### src/rtl/line_burst_assembler_if.sv
// Bundles the cache-side request, the memory burst bus and the line demux outputs.
// The slave modport is the assembler's view; the master modport is its environment's view.
interface line_burst_assembler_if #(
  parameter int line_width = 256,
  parameter int beat_width = 64
);
  logic                  req_valid;
  logic                  req_write;
  logic                  req_sel;
  logic [31:0]           req_addr;
  logic [line_width-1:0] req_wdata;
  logic                  req_ready;
  logic                  mem_read;
  logic                  mem_write;
  logic [31:0]           mem_addr;
  logic [beat_width-1:0] mem_wdata;
  logic                  mem_resp;
  logic [beat_width-1:0] mem_rdata;
  logic [line_width-1:0] line_out;
  logic                  line_sel;
  logic                  line_valid;

  modport master (
    output req_valid, req_write, req_sel, req_addr, req_wdata, mem_resp, mem_rdata,
    input  req_ready, mem_read, mem_write, mem_addr, mem_wdata, line_out, line_sel, line_valid
  );

  modport slave (
    input  req_valid, req_write, req_sel, req_addr, req_wdata, mem_resp, mem_rdata,
    output req_ready, mem_read, mem_write, mem_addr, mem_wdata, line_out, line_sel, line_valid
  );
endinterface

### src/rtl/line_burst_assembler.sv
// Turns one cache-line request into a burst of memory beats: fills assemble line_out beat by
// beat, write-backs stream the captured line out, and either ends with a one-cycle line_valid.
module line_burst_assembler #(
  parameter int line_width = 256,
  parameter int beat_width = 64
) (
  input logic                   clk,
  input logic                   rst,
  line_burst_assembler_if.slave bus
);
  localparam int beats    = line_width / beat_width;
  localparam int kw       = $clog2(beats);
  localparam int off_bits = $clog2(line_width / 8);
  localparam logic [kw-1:0] last_beat = kw'(beats - 1);

  typedef enum logic [1:0] {IDLE, READ, WRITE, DONE} state_t;

  state_t                state, state_next;
  logic [kw-1:0]         k;
  logic [31:0]           addr_q;
  logic [line_width-1:0] wline_q;
  logic [line_width-1:0] line_q;
  logic                  sel_q;
  logic                  accept;
  logic                  beat;

  assign accept = (state == IDLE) && bus.req_valid;
  assign beat   = ((state == READ) || (state == WRITE)) && bus.mem_resp;

  always_ff @(posedge clk) begin
    if (rst) state <= IDLE;
    else     state <= state_next;
  end

  // Handshake flags are pure functions of the state so they can never disagree with it.
  always_comb begin
    state_next     = state;
    bus.req_ready  = 1'b0;
    bus.mem_read   = 1'b0;
    bus.mem_write  = 1'b0;
    bus.line_valid = 1'b0;
    case (state)
      IDLE: begin
        bus.req_ready = 1'b1;
        if (bus.req_valid) state_next = bus.req_write ? WRITE : READ;
      end
      READ: begin
        bus.mem_read = 1'b1;
        if (bus.mem_resp && (k == last_beat)) state_next = DONE;
      end
      WRITE: begin
        bus.mem_write = 1'b1;
        if (bus.mem_resp && (k == last_beat)) state_next = DONE;
      end
      DONE: begin
        bus.line_valid = 1'b1;
        state_next     = IDLE;
      end
      default: state_next = IDLE;
    endcase
  end

  // The beat counter wraps to zero on its own after the last beat because beats is a power of two.
  always_ff @(posedge clk) begin
    if (rst) begin
      k       <= '0;
      addr_q  <= '0;
      wline_q <= '0;
      line_q  <= '0;
      sel_q   <= 1'b0;
    end else if (accept) begin
      k       <= '0;
      addr_q  <= {bus.req_addr[31:off_bits], {off_bits{1'b0}}};
      sel_q   <= bus.req_sel;
      wline_q <= bus.req_wdata;
    end else if (beat) begin
      if (state == READ) line_q[k*beat_width +: beat_width] <= bus.mem_rdata;
      k <= k + 1'b1;
    end
  end

  assign bus.mem_addr  = addr_q;
  assign bus.mem_wdata = (state == WRITE) ? wline_q[k*beat_width +: beat_width] : '0;
  assign bus.line_out  = line_q;
  assign bus.line_sel  = sel_q;
endmodule

### src/flat_wrapper.sv
// flat-port wrapper written by rule: the top's interface ports become plain ports
module line_burst_assembler_flat 
#(
  parameter int line_width = 256,
  parameter int beat_width = 64
)
  (clk, rst, bus_req_valid, bus_req_write, bus_req_sel, bus_req_addr, bus_req_wdata, bus_mem_resp, bus_mem_rdata, bus_req_ready, bus_mem_read, bus_mem_write, bus_mem_addr, bus_mem_wdata, bus_line_out, bus_line_sel, bus_line_valid);
  line_burst_assembler_if #(.line_width(line_width), .beat_width(beat_width)) bus_i ();
  input logic clk;
  input logic rst;
  input wire logic [$bits(bus_i.req_valid)-1:0] bus_req_valid;
  input wire logic [$bits(bus_i.req_write)-1:0] bus_req_write;
  input wire logic [$bits(bus_i.req_sel)-1:0] bus_req_sel;
  input wire logic [$bits(bus_i.req_addr)-1:0] bus_req_addr;
  input wire logic [$bits(bus_i.req_wdata)-1:0] bus_req_wdata;
  input wire logic [$bits(bus_i.mem_resp)-1:0] bus_mem_resp;
  input wire logic [$bits(bus_i.mem_rdata)-1:0] bus_mem_rdata;
  output wire logic [$bits(bus_i.req_ready)-1:0] bus_req_ready;
  output wire logic [$bits(bus_i.mem_read)-1:0] bus_mem_read;
  output wire logic [$bits(bus_i.mem_write)-1:0] bus_mem_write;
  output wire logic [$bits(bus_i.mem_addr)-1:0] bus_mem_addr;
  output wire logic [$bits(bus_i.mem_wdata)-1:0] bus_mem_wdata;
  output wire logic [$bits(bus_i.line_out)-1:0] bus_line_out;
  output wire logic [$bits(bus_i.line_sel)-1:0] bus_line_sel;
  output wire logic [$bits(bus_i.line_valid)-1:0] bus_line_valid;
  assign bus_i.req_valid = bus_req_valid;
  assign bus_i.req_write = bus_req_write;
  assign bus_i.req_sel = bus_req_sel;
  assign bus_i.req_addr = bus_req_addr;
  assign bus_i.req_wdata = bus_req_wdata;
  assign bus_i.mem_resp = bus_mem_resp;
  assign bus_i.mem_rdata = bus_mem_rdata;
  assign bus_req_ready = bus_i.req_ready;
  assign bus_mem_read = bus_i.mem_read;
  assign bus_mem_write = bus_i.mem_write;
  assign bus_mem_addr = bus_i.mem_addr;
  assign bus_mem_wdata = bus_i.mem_wdata;
  assign bus_line_out = bus_i.line_out;
  assign bus_line_sel = bus_i.line_sel;
  assign bus_line_valid = bus_i.line_valid;
  line_burst_assembler #(.line_width(line_width), .beat_width(beat_width)) u_core (.clk(clk), .rst(rst), .bus(bus_i));
endmodule
### config.mk
export PLATFORM = asap7
export DESIGN_NAME = line_burst_assembler_flat
export DESIGN_NICKNAME = d
export VERILOG_FILES = /design/src/rtl/line_burst_assembler_if.sv /design/src/rtl/line_burst_assembler.sv /design/src/flat_wrapper.sv
export SDC_FILE = /design/constraint.sdc
export NUM_CORES = 1
export LEC_CHECK = 0
export BUFFER_PORTS_ARGS = -buffer_cell BUFx4_ASAP7_75t_R
export CORE_MARGIN = 1
export CORE_UTILIZATION = 56
export CORNER = TC
export CTS_BUF_LIST = BUFx4_ASAP7_75t_R BUFx8_ASAP7_75t_R
export CTS_CLUSTER_SIZE = 14
export DETAILED_ROUTE_END_ITERATION = 16
export PLACE_DENSITY = 0.82
export SETUP_SLACK_MARGIN = 40.0
export SYNTH_ARGS = -nofsm -noshare
export SYNTH_HDL_FRONTEND = slang
export SYNTH_SLANG_ARGS = --single-unit
### constraint.sdc
# times in ps, capacitances in fF
create_clock -name clk -period 267 [get_ports clk]
set_clock_uncertainty 5 [all_clocks]
set_input_delay 0 -clock clk [delete_from_list [all_inputs] [get_ports clk]]
set_output_delay 0 -clock clk [all_outputs]
set_load 1 [all_outputs]
==> out/metrics.yaml, run 1 <==
status:
  status: "finished, violations left"
  violations: "setup timing"
grt:
  track_usage_pct: 18.7
  grt_max_degree: 158
  grt_pass1_wl_mm: 17.5
  overflow: 0
  grt_pass1_vias: 31000
setup_path:
  cp_slowest_stage_delay_ps: 85
  cp_cell_sequence: "BUFx12f -> BUFx12f -> NAND2x1 -> OA211x2 -> OA21x2 -> BUFx4"
  r2r_cells: 9
  crit_path_end_kind: "output port"
  timing.rr.start: "u_core.k[0]"
  crit-reg2reg-capture: "u_core.bus.line_out[179]"
  required_ps: 262
  cp_slowest_cell: "DFFHQNx3"
  crit_buf_inv: 3
  critPathLaunchType: "register"
  crit_path_frequent_cell: "BUFx12f"
  cp_max_fo: 22
  worstPathArrival_ps: 355
  r2r_slack_ps: -56
  crit_family: "flip-flops"
  path_class: "reg -> out"
yosys:
  netlist_top_cells_area: "DFFHQNx1 (45%), OA211x2 (14%), OAI21x1 (8.5%), NAND2x1 (8.0%), OR3x1 (6.4%)"
  yosys_warnings: 1
  synthSimpleGateAreaFrac_pct: 15.1
  async_reset_ff_share_pct: 0
  synth-compound-area-share_pct: 28.0
  ys_types: 25
  synth_seq_cells: 544
  synth.avg_cell_area_sq_um: 0.130
  postSynthCellCount: 2715
  synth_top_flop_cell: "DFFHQNx1"
  syn_area_sq_um: 352
  synth_comb_area_leader: "compound AO/OA/AOI/OAI gates"
  netlist.area_leader.share_pct: 45.0
  synth_area_leader_cell: "DFFHQNx1"
  synth_xor_area_share_pct: 0.0911
  yosysSeqAreaShare_pct: 45.0
  synthTopCellsByCount: "DFFHQNx1 (544), INVx1 (416), OA211x2 (412)"
  yosysMostFrequentCell: "DFFHQNx1"
  synthAdderAreaFrac_pct: 0
sta:
  hold_viol_final: 0
  min_period_ps: 360
  clock.fmax_ghz: 2.78
  maxSlewHeadroom_pct: 43.9
  drv_slew: 0
  setup_ws_ps: -92.6
  worst_pin_slew_ps: 179
  setup_violations: 421
  rsz0062_at_grt: "yes"
  period_share_pct: 135
floorplan:
  io_pins: 715
  rows: 92
  core_area_sq_um: 621
  dieWidth_um: 27.1
  initial_core_util_pct: 56.7
  die_h_um: 27.1
  die_area_sq_um: 733
routing:
  wirelength_mm: 16.1
  ant_nets: 0
  wl_m4_mm: 2.81
  remaining_drc_errors: 0
  wl_per_cell_um: 3.21
  via_per_inst: 8.03
  first_iter_violations: 1183
  wl_m3_mm: 7.94
  first_pass_iters: 5
  m2Wirelength_mm: 3.85
  vias: 40400
clocking:
  insertion_delay_ps: 94
  clock_sinks: 544
  cts-buffers-inserted: 61
  clk_pin_slew_ps: 21
  tritoncts: "built"
  ctsLongestPathBuffers: 3
  cts-root-buf: "BUFx8"
  h-tree-depth: 2
power:
  power_density_nw_per_um2: 11300
  comb_power_share_pct: 22.9
  ir_drop_mv: 6.34
  power_leakage_nw: 589
  power_switching_mw: 1.67
  p_int_mw: 4.57
  p_clk_share_pct: 34.0
  seqPwrFrac_pct: 43.1
  sw_frac_of_total_pct: 26.8
worst_hold_path:
  worstHoldPathCells: 6
  min-delay-path-class: "in -> reg"
  hold_end: "u_core.wline_q[216]"
  hold_start: "bus_req_wdata[216]"
place:
  placed_area_sq_um: 419
  io_buffers: 704
  gp_congestion: 0.612
  dp_hpwl_mm: 7.33
  dp_slack_ps: 7.54
  place_inst: 3449
finish:
  layout-drive-gt1-share_pct: 60.0
  ff_latch_area_sq_um: 159
  layout.cells.non_filler: 5027
  antenna_cells: 0
  multi_input_area_sq_um: 154
  nFillCells: 1504
  area.growth.synth_to_final_pct: 57.1
  post-route-util_pct: 89.1
  fin_area_sq_um: 553
  fin_nets: 5153
run:
  drv_cap: 0
-- sequential cells by signal (all words and copies together) (netlist names) --
signal and cells:
u_core.bus.line_out 256, u_core.wline_q 256, u_core.bus.mem_addr 27, u_core.k 2, u_core.state 2, u_core.bus.line_sel 1
-- what timing repair did --
item                                   in CTS  in global routing
setup buffers                              16                 17
setup endpoints to repair                 606                609
pin swaps                                  63                 33
resized for setup                         105                 76
endpoints found under the hold margin     544                424
hold buffers                              719                682
gates cloned                               16                 16
-- per-stage QoR --
step / hold WS (ps) / power (mW) / setup TNS (ps)
5_1_grt: 2.49 / 6.28 / -15350
2_1_floorplan: 14.4 / 3.40 / 0
3_5_place_dp: 38.4 / 3.64 / 0
3_3_place_gp: 38.2 / 3.63 / 0
6_report: 3.99 / 6.25 / -14874
4_1_cts: -51.9 / 5.82 / -7005
-- power by group through the flow --
| stage | combinational (mW) | clock (mW) | sequential (mW) |
|---|---|---|---|
| 6_report | 1.43 | 2.12 | 2.69 |
| 5_1_grt | 1.44 | 2.15 | 2.69 |
| 4_1_cts | 1.11 | 2.04 | 2.67 |
| 3_5_place_dp | 0.896 | 0 | 2.74 |
| 3_3_place_gp | 0.887 | 0 | 2.74 |
| 2_1_floorplan | 0.661 | 0 | 2.73 |
-- worst reg2reg max path, stage by stage, from the launching register on --
cell,delay (ps)
DFFHQNx3,85
BUFx3,29
BUFx6f,17
BUFx12f,18
BUFx6f,17
AND5x2,36
BUFx3,37
BUFx6f,19
OR3x1,33
OAI21x1,10
-- worst max path at each step --
stage | startpoint | endpoint | slack (ps) | depth (start not counted)
after floorplan | u_core.state[0] | u_core.wline_q[158] | 30 | 7
after global placement | u_core.state[1] | u_core.bus.line_out[15] | 7 | 5
after detailed placement | u_core.state[1] | u_core.bus.line_out[15] | 8 | 5
after CTS | u_core.k[0] | bus_mem_wdata[33] | -76 | 6
after global routing | u_core.k[0] | bus_mem_wdata[33] | -98 | 6
final | u_core.k[0] | bus_mem_wdata[33] | -93 | 6
-- layout by cell type (no fill, tap or decap), drive strengths merged, types with 2 or more instances in the layout --
| master | Yosys | final |
|---|---|---|
| BUF | 259 | 2377 |
| DFFHQN | 544 | 544 |
| INV | 420 | 425 |
| OA211 | 412 | 412 |
| NAND2 | 321 | 321 |
| OR3 | 257 | 257 |
| OAI21 | 256 | 256 |
| AO21 | 159 | 159 |
| OA21 | 66 | 66 |
| AND5 | 4 | 5 |
| TIELO | 1 | 5 |
| AND2 | 4 | 4 |
| OR5 | 3 | 3 |
| NOR2 | 2 | 2 |
| AND3 | 2 | 2 |
| OR4 | 2 | 2 |
-- layout make-up --
cell class | count | share of cell area, %
repair buffers | 2271 | 36.0
flip-flops and latches | 544 | 28.7
multi-input cells | 1492 | 27.8
inverters | 420 | 3.36
clock buffers | 106 | 3.02
well taps | 184 | 0.970
clock inverters | 5 | 0.0685
tie cells | 5 | 0.0395
-- cell families after synthesis --
family                    count (synthesis)
xor gates and xnor gates                  2
DFF                                     544
other                                     1
and+or+nand+nor                         596
AOI/OAI and AO/OA                       893
buffers and inverters                   679
-- routing by layer --
metal  up-vias  part of all wire, %  GRT usage (%)
M2       20000                   24           37.6
M4        1410                   17           7.74
M3        5634                   49           39.8
M1       13300                    -              -
M7           -                 0.13         0.0763
M6           6                 0.14              0
M5          36                  9.2           5.57
No activity file was read; power rests on OpenSTA's default activity.
==> run 2, diff against run 1 <==
CTS_BUF_LIST = BUFx4_ASAP7_75t_R   (was BUFx4_ASAP7_75t_R BUFx8_ASAP7_75t_R)
==> run 2 against run 1 <==
Against the previous run: the flow finishes with violations (hold timing, slew limit, setup timing); sequential share of layout area decreased by 0.76 points; critical path depth did not move; die area unchanged; cell area is 2.7% higher; fmax is 4.9% lower; via count up 4.9%; largest power group unchanged.
==> out/metrics.yaml, run 2 (synthesis results as in run 1) <==
routing:
  remaining_drc_errors: 0  # unchanged
  vias: 42400  # was 40,400
  wirelength_mm: 17.4  # was 16.1 mm
  wl_per_cell_um: 3.30  # was 3.21 um
  ant_nets: 0  # unchanged
  first_iter_violations: 1416  # was 1,183
  via_per_inst: 8.03  # about the same
  first_pass_iters: 6  # was 5
clocking:
  clk_pin_slew_ps: 19  # was 21 ps
  insertion_delay_ps: 112  # was 94 ps
  h-tree-depth: 3  # was 2
  ctsLongestPathBuffers: 3  # unchanged
  cts-buffers-inserted: 93  # was 61
  tritoncts: "built"  # unchanged
  clock_sinks: 544  # unchanged
  cts-root-buf: "BUFx4"  # was BUFx8
sta:
  hold_viol_final: 99  # was 0
  clock.fmax_ghz: 2.64  # was 2.78 GHz
  min_period_ps: 378  # was 360 ps
  setup_ws_ps: -111  # was -92.6 ps
  worst_pin_slew_ps: 374  # was 179 ps
  maxSlewHeadroom_pct: -17.0  # was 43.9%
  holdWs_ps: -45.5  # was 3.99 ps
  period_share_pct: 142  # was 135%
  rsz0062_at_grt: "yes"  # unchanged
  setup_violations: 548  # was 421
  fin_setup_tns_ps: -17033  # was -14,874 ps
  drv_slew: 79  # was 0
setup_path:
  timing.rr.start: "u_core.k[0]"  # unchanged
  crit_family: "flip-flops"  # unchanged
  crit_buf_inv: 3  # unchanged
  cp_slowest_cell: "DFFHQNx3"  # unchanged
  required_ps: 262  # about the same
  critPathLaunchType: "register"  # unchanged
  worstPathArrival_ps: 373  # was 355 ps
  path_class: "reg -> out"  # unchanged
  crit_path_end_kind: "output port"  # unchanged
  crit-reg2reg-capture: "u_core.bus.line_out[194]"  # was u_core.bus.line_out[179]
  cp_cell_sequence: "BUFx12f -> BUFx6f -> NAND2x1 -> OA211x2 -> OA21x2 -> BUFx4"  # was BUFx12f -> BUFx12f -> NAND2x1 -> OA211x2 -> OA21x2 -> BUFx4
  r2r_cells: 8  # was 9
  crit_cells: 6  # unchanged
  cp_max_fo: 17  # was 22
  r2r_slack_ps: -46  # was -56 ps
  cp_slowest_stage_delay_ps: 87  # was 85 ps
floorplan:
  initial_core_util_pct: 56.7  # unchanged
  die_h_um: 27.1  # unchanged
  core_area_sq_um: 621  # unchanged
  rows: 92  # unchanged
  die_area_sq_um: 733  # unchanged
  dieWidth_um: 27.1  # unchanged
  io_pins: 715  # unchanged
place:
  placed_area_sq_um: 419  # unchanged
  dp_hpwl_mm: 7.33  # unchanged
  io_buffers: 704  # unchanged
  dp_slack_ps: 7.54  # unchanged
  gp_congestion: 0.612  # unchanged
worst_hold_path:
  worstHoldPathCells: 4  # was 6
  min-delay-path-class: "in -> reg"  # unchanged
  hold_end: "u_core.wline_q[220]"  # was u_core.wline_q[216]
  hold_start: "bus_req_wdata[220]"  # was bus_req_wdata[216]
grt:
  grt.busiest_layer: "M3"  # unchanged
  grt_max_degree: 158  # unchanged
  use_m2_pct: 38.6  # was 37.6%
  track_usage_pct: 19.3  # was 18.7%
  overflow: 0  # unchanged
  gr-usage-m4_pct: 8.10  # was 7.74%
  m3_usage_pct: 40.4  # was 39.8%
  grt_pass1_vias: 31200  # was 31,000
  grt_pass1_wl_mm: 17.9  # was 17.5 mm
status:
  status: "finished, violations left"  # unchanged
  violations: "hold timing, slew limit, setup timing"  # was setup timing
finish:
  antenna_cells: 0  # unchanged
  final_cell_mix: "BUFx2 (1,610), BUFx4 (821), DFFHQNx1 (542)"  # was BUFx2 (1,403), BUFx4 (725), DFFHQNx1 (542)
  post-route-util_pct: 91.5  # was 89.1%
  fin_area_sq_um: 568  # was 553 sq um
  area.growth.synth_to_final_pct: 61.4  # was 57.1%
  fin_nets: 5390  # was 5,153
  nFillCells: 1272  # was 1,504
  final_common_cell: "BUFx2"  # unchanged
  layout-drive-gt1-share_pct: 62.0  # was 60.0%
power:
  power_density_nw_per_um2: 10800  # was 11,300 nW/um^2
  ir_drop_mv: 4.64  # was 6.34 mV
  power_leakage_nw: 602  # was 589 nW
run:
  drv_cap: 0  # unchanged
==> run 2: area by class of cell <==
type                            instances  area (sq um)  share of cell area, %
Clock inverter                         21          1.34                  0.236
Sequential cell                       544           159                   27.9
Tie cell                                5         0.219                 0.0385
Clock buffer                          132          13.5                   2.37
Timing Repair Buffer                 2476           217                   38.1
Inverter                              420          18.6                   3.28
Tap cell                              184          5.37                  0.944
Multi-Input combinational cell       1492           154                   27.1
==> run 2: worst reg2reg max path: cells and delay by family (launching register included) <==
family	cells	stage delay [ps]
buffers and inverters	5	112
AO/OA/AOI/OAI	1	14
flip-flops	1	87
AND/OR/NAND/NOR	2	87
==> run 2: routing by layer <==
metal	wire (um)	part of all wire (%)	vias up
M1	-	-	13700
M2	4060	23	20800
M3	8280	48	6214
M4	3150	18	1527
M5	1830	11	51
M6	35	0.20	14
M7	49	0.28	-
==> run 2: metrics by stage <==
stage                     hold slack (ps)  std cells  power [mW]
final                               -45.5       5274        6.14
after global routing                -50.5       5274        6.16
after CTS                           -72.1       4370        5.57
after detailed placement             38.4       3449        3.64
after global placement               38.2       3449        3.63
after floorplan                      14.4       2719        3.40
==> run 2: how the worst max path moves through the flow <==
| stage | start | endpoint | slack (ps) |
|---|---|---|---|
| 2_1_floorplan | u_core.state[0] | u_core.wline_q[158] | 30 |
| 3_3_place_gp | u_core.state[1] | u_core.bus.line_out[15] | 7 |
| 3_5_place_dp | u_core.state[1] | u_core.bus.line_out[15] | 8 |
| 4_1_cts | u_core.k[0] | bus_mem_wdata[33] | -92 |
| 5_1_grt | u_core.k[0] | bus_mem_wdata[38] | -118 |
| 6_report | u_core.k[0] | bus_mem_wdata[38] | -111 |
==> run 2: timing repair <==
item | 4_1_cts | 5_1_grt
pin swaps | 63 | 53
gates resized for setup | 183 | 66
endpoints found under the setup margin | 606 | 659
cloned | 21 | 17
setup buffers | 18 | 6
endpoints found under the hold margin | 544 | 444
hold buffers | 729 | 881
==> run 2: report_power, final <==
group	switching, mW	internal (mW)	leakage, nW
clock	1.02	0.896	17.0
sequential	0.104	2.58	121
combinational	0.676	0.860	463
total	1.80	4.34	602
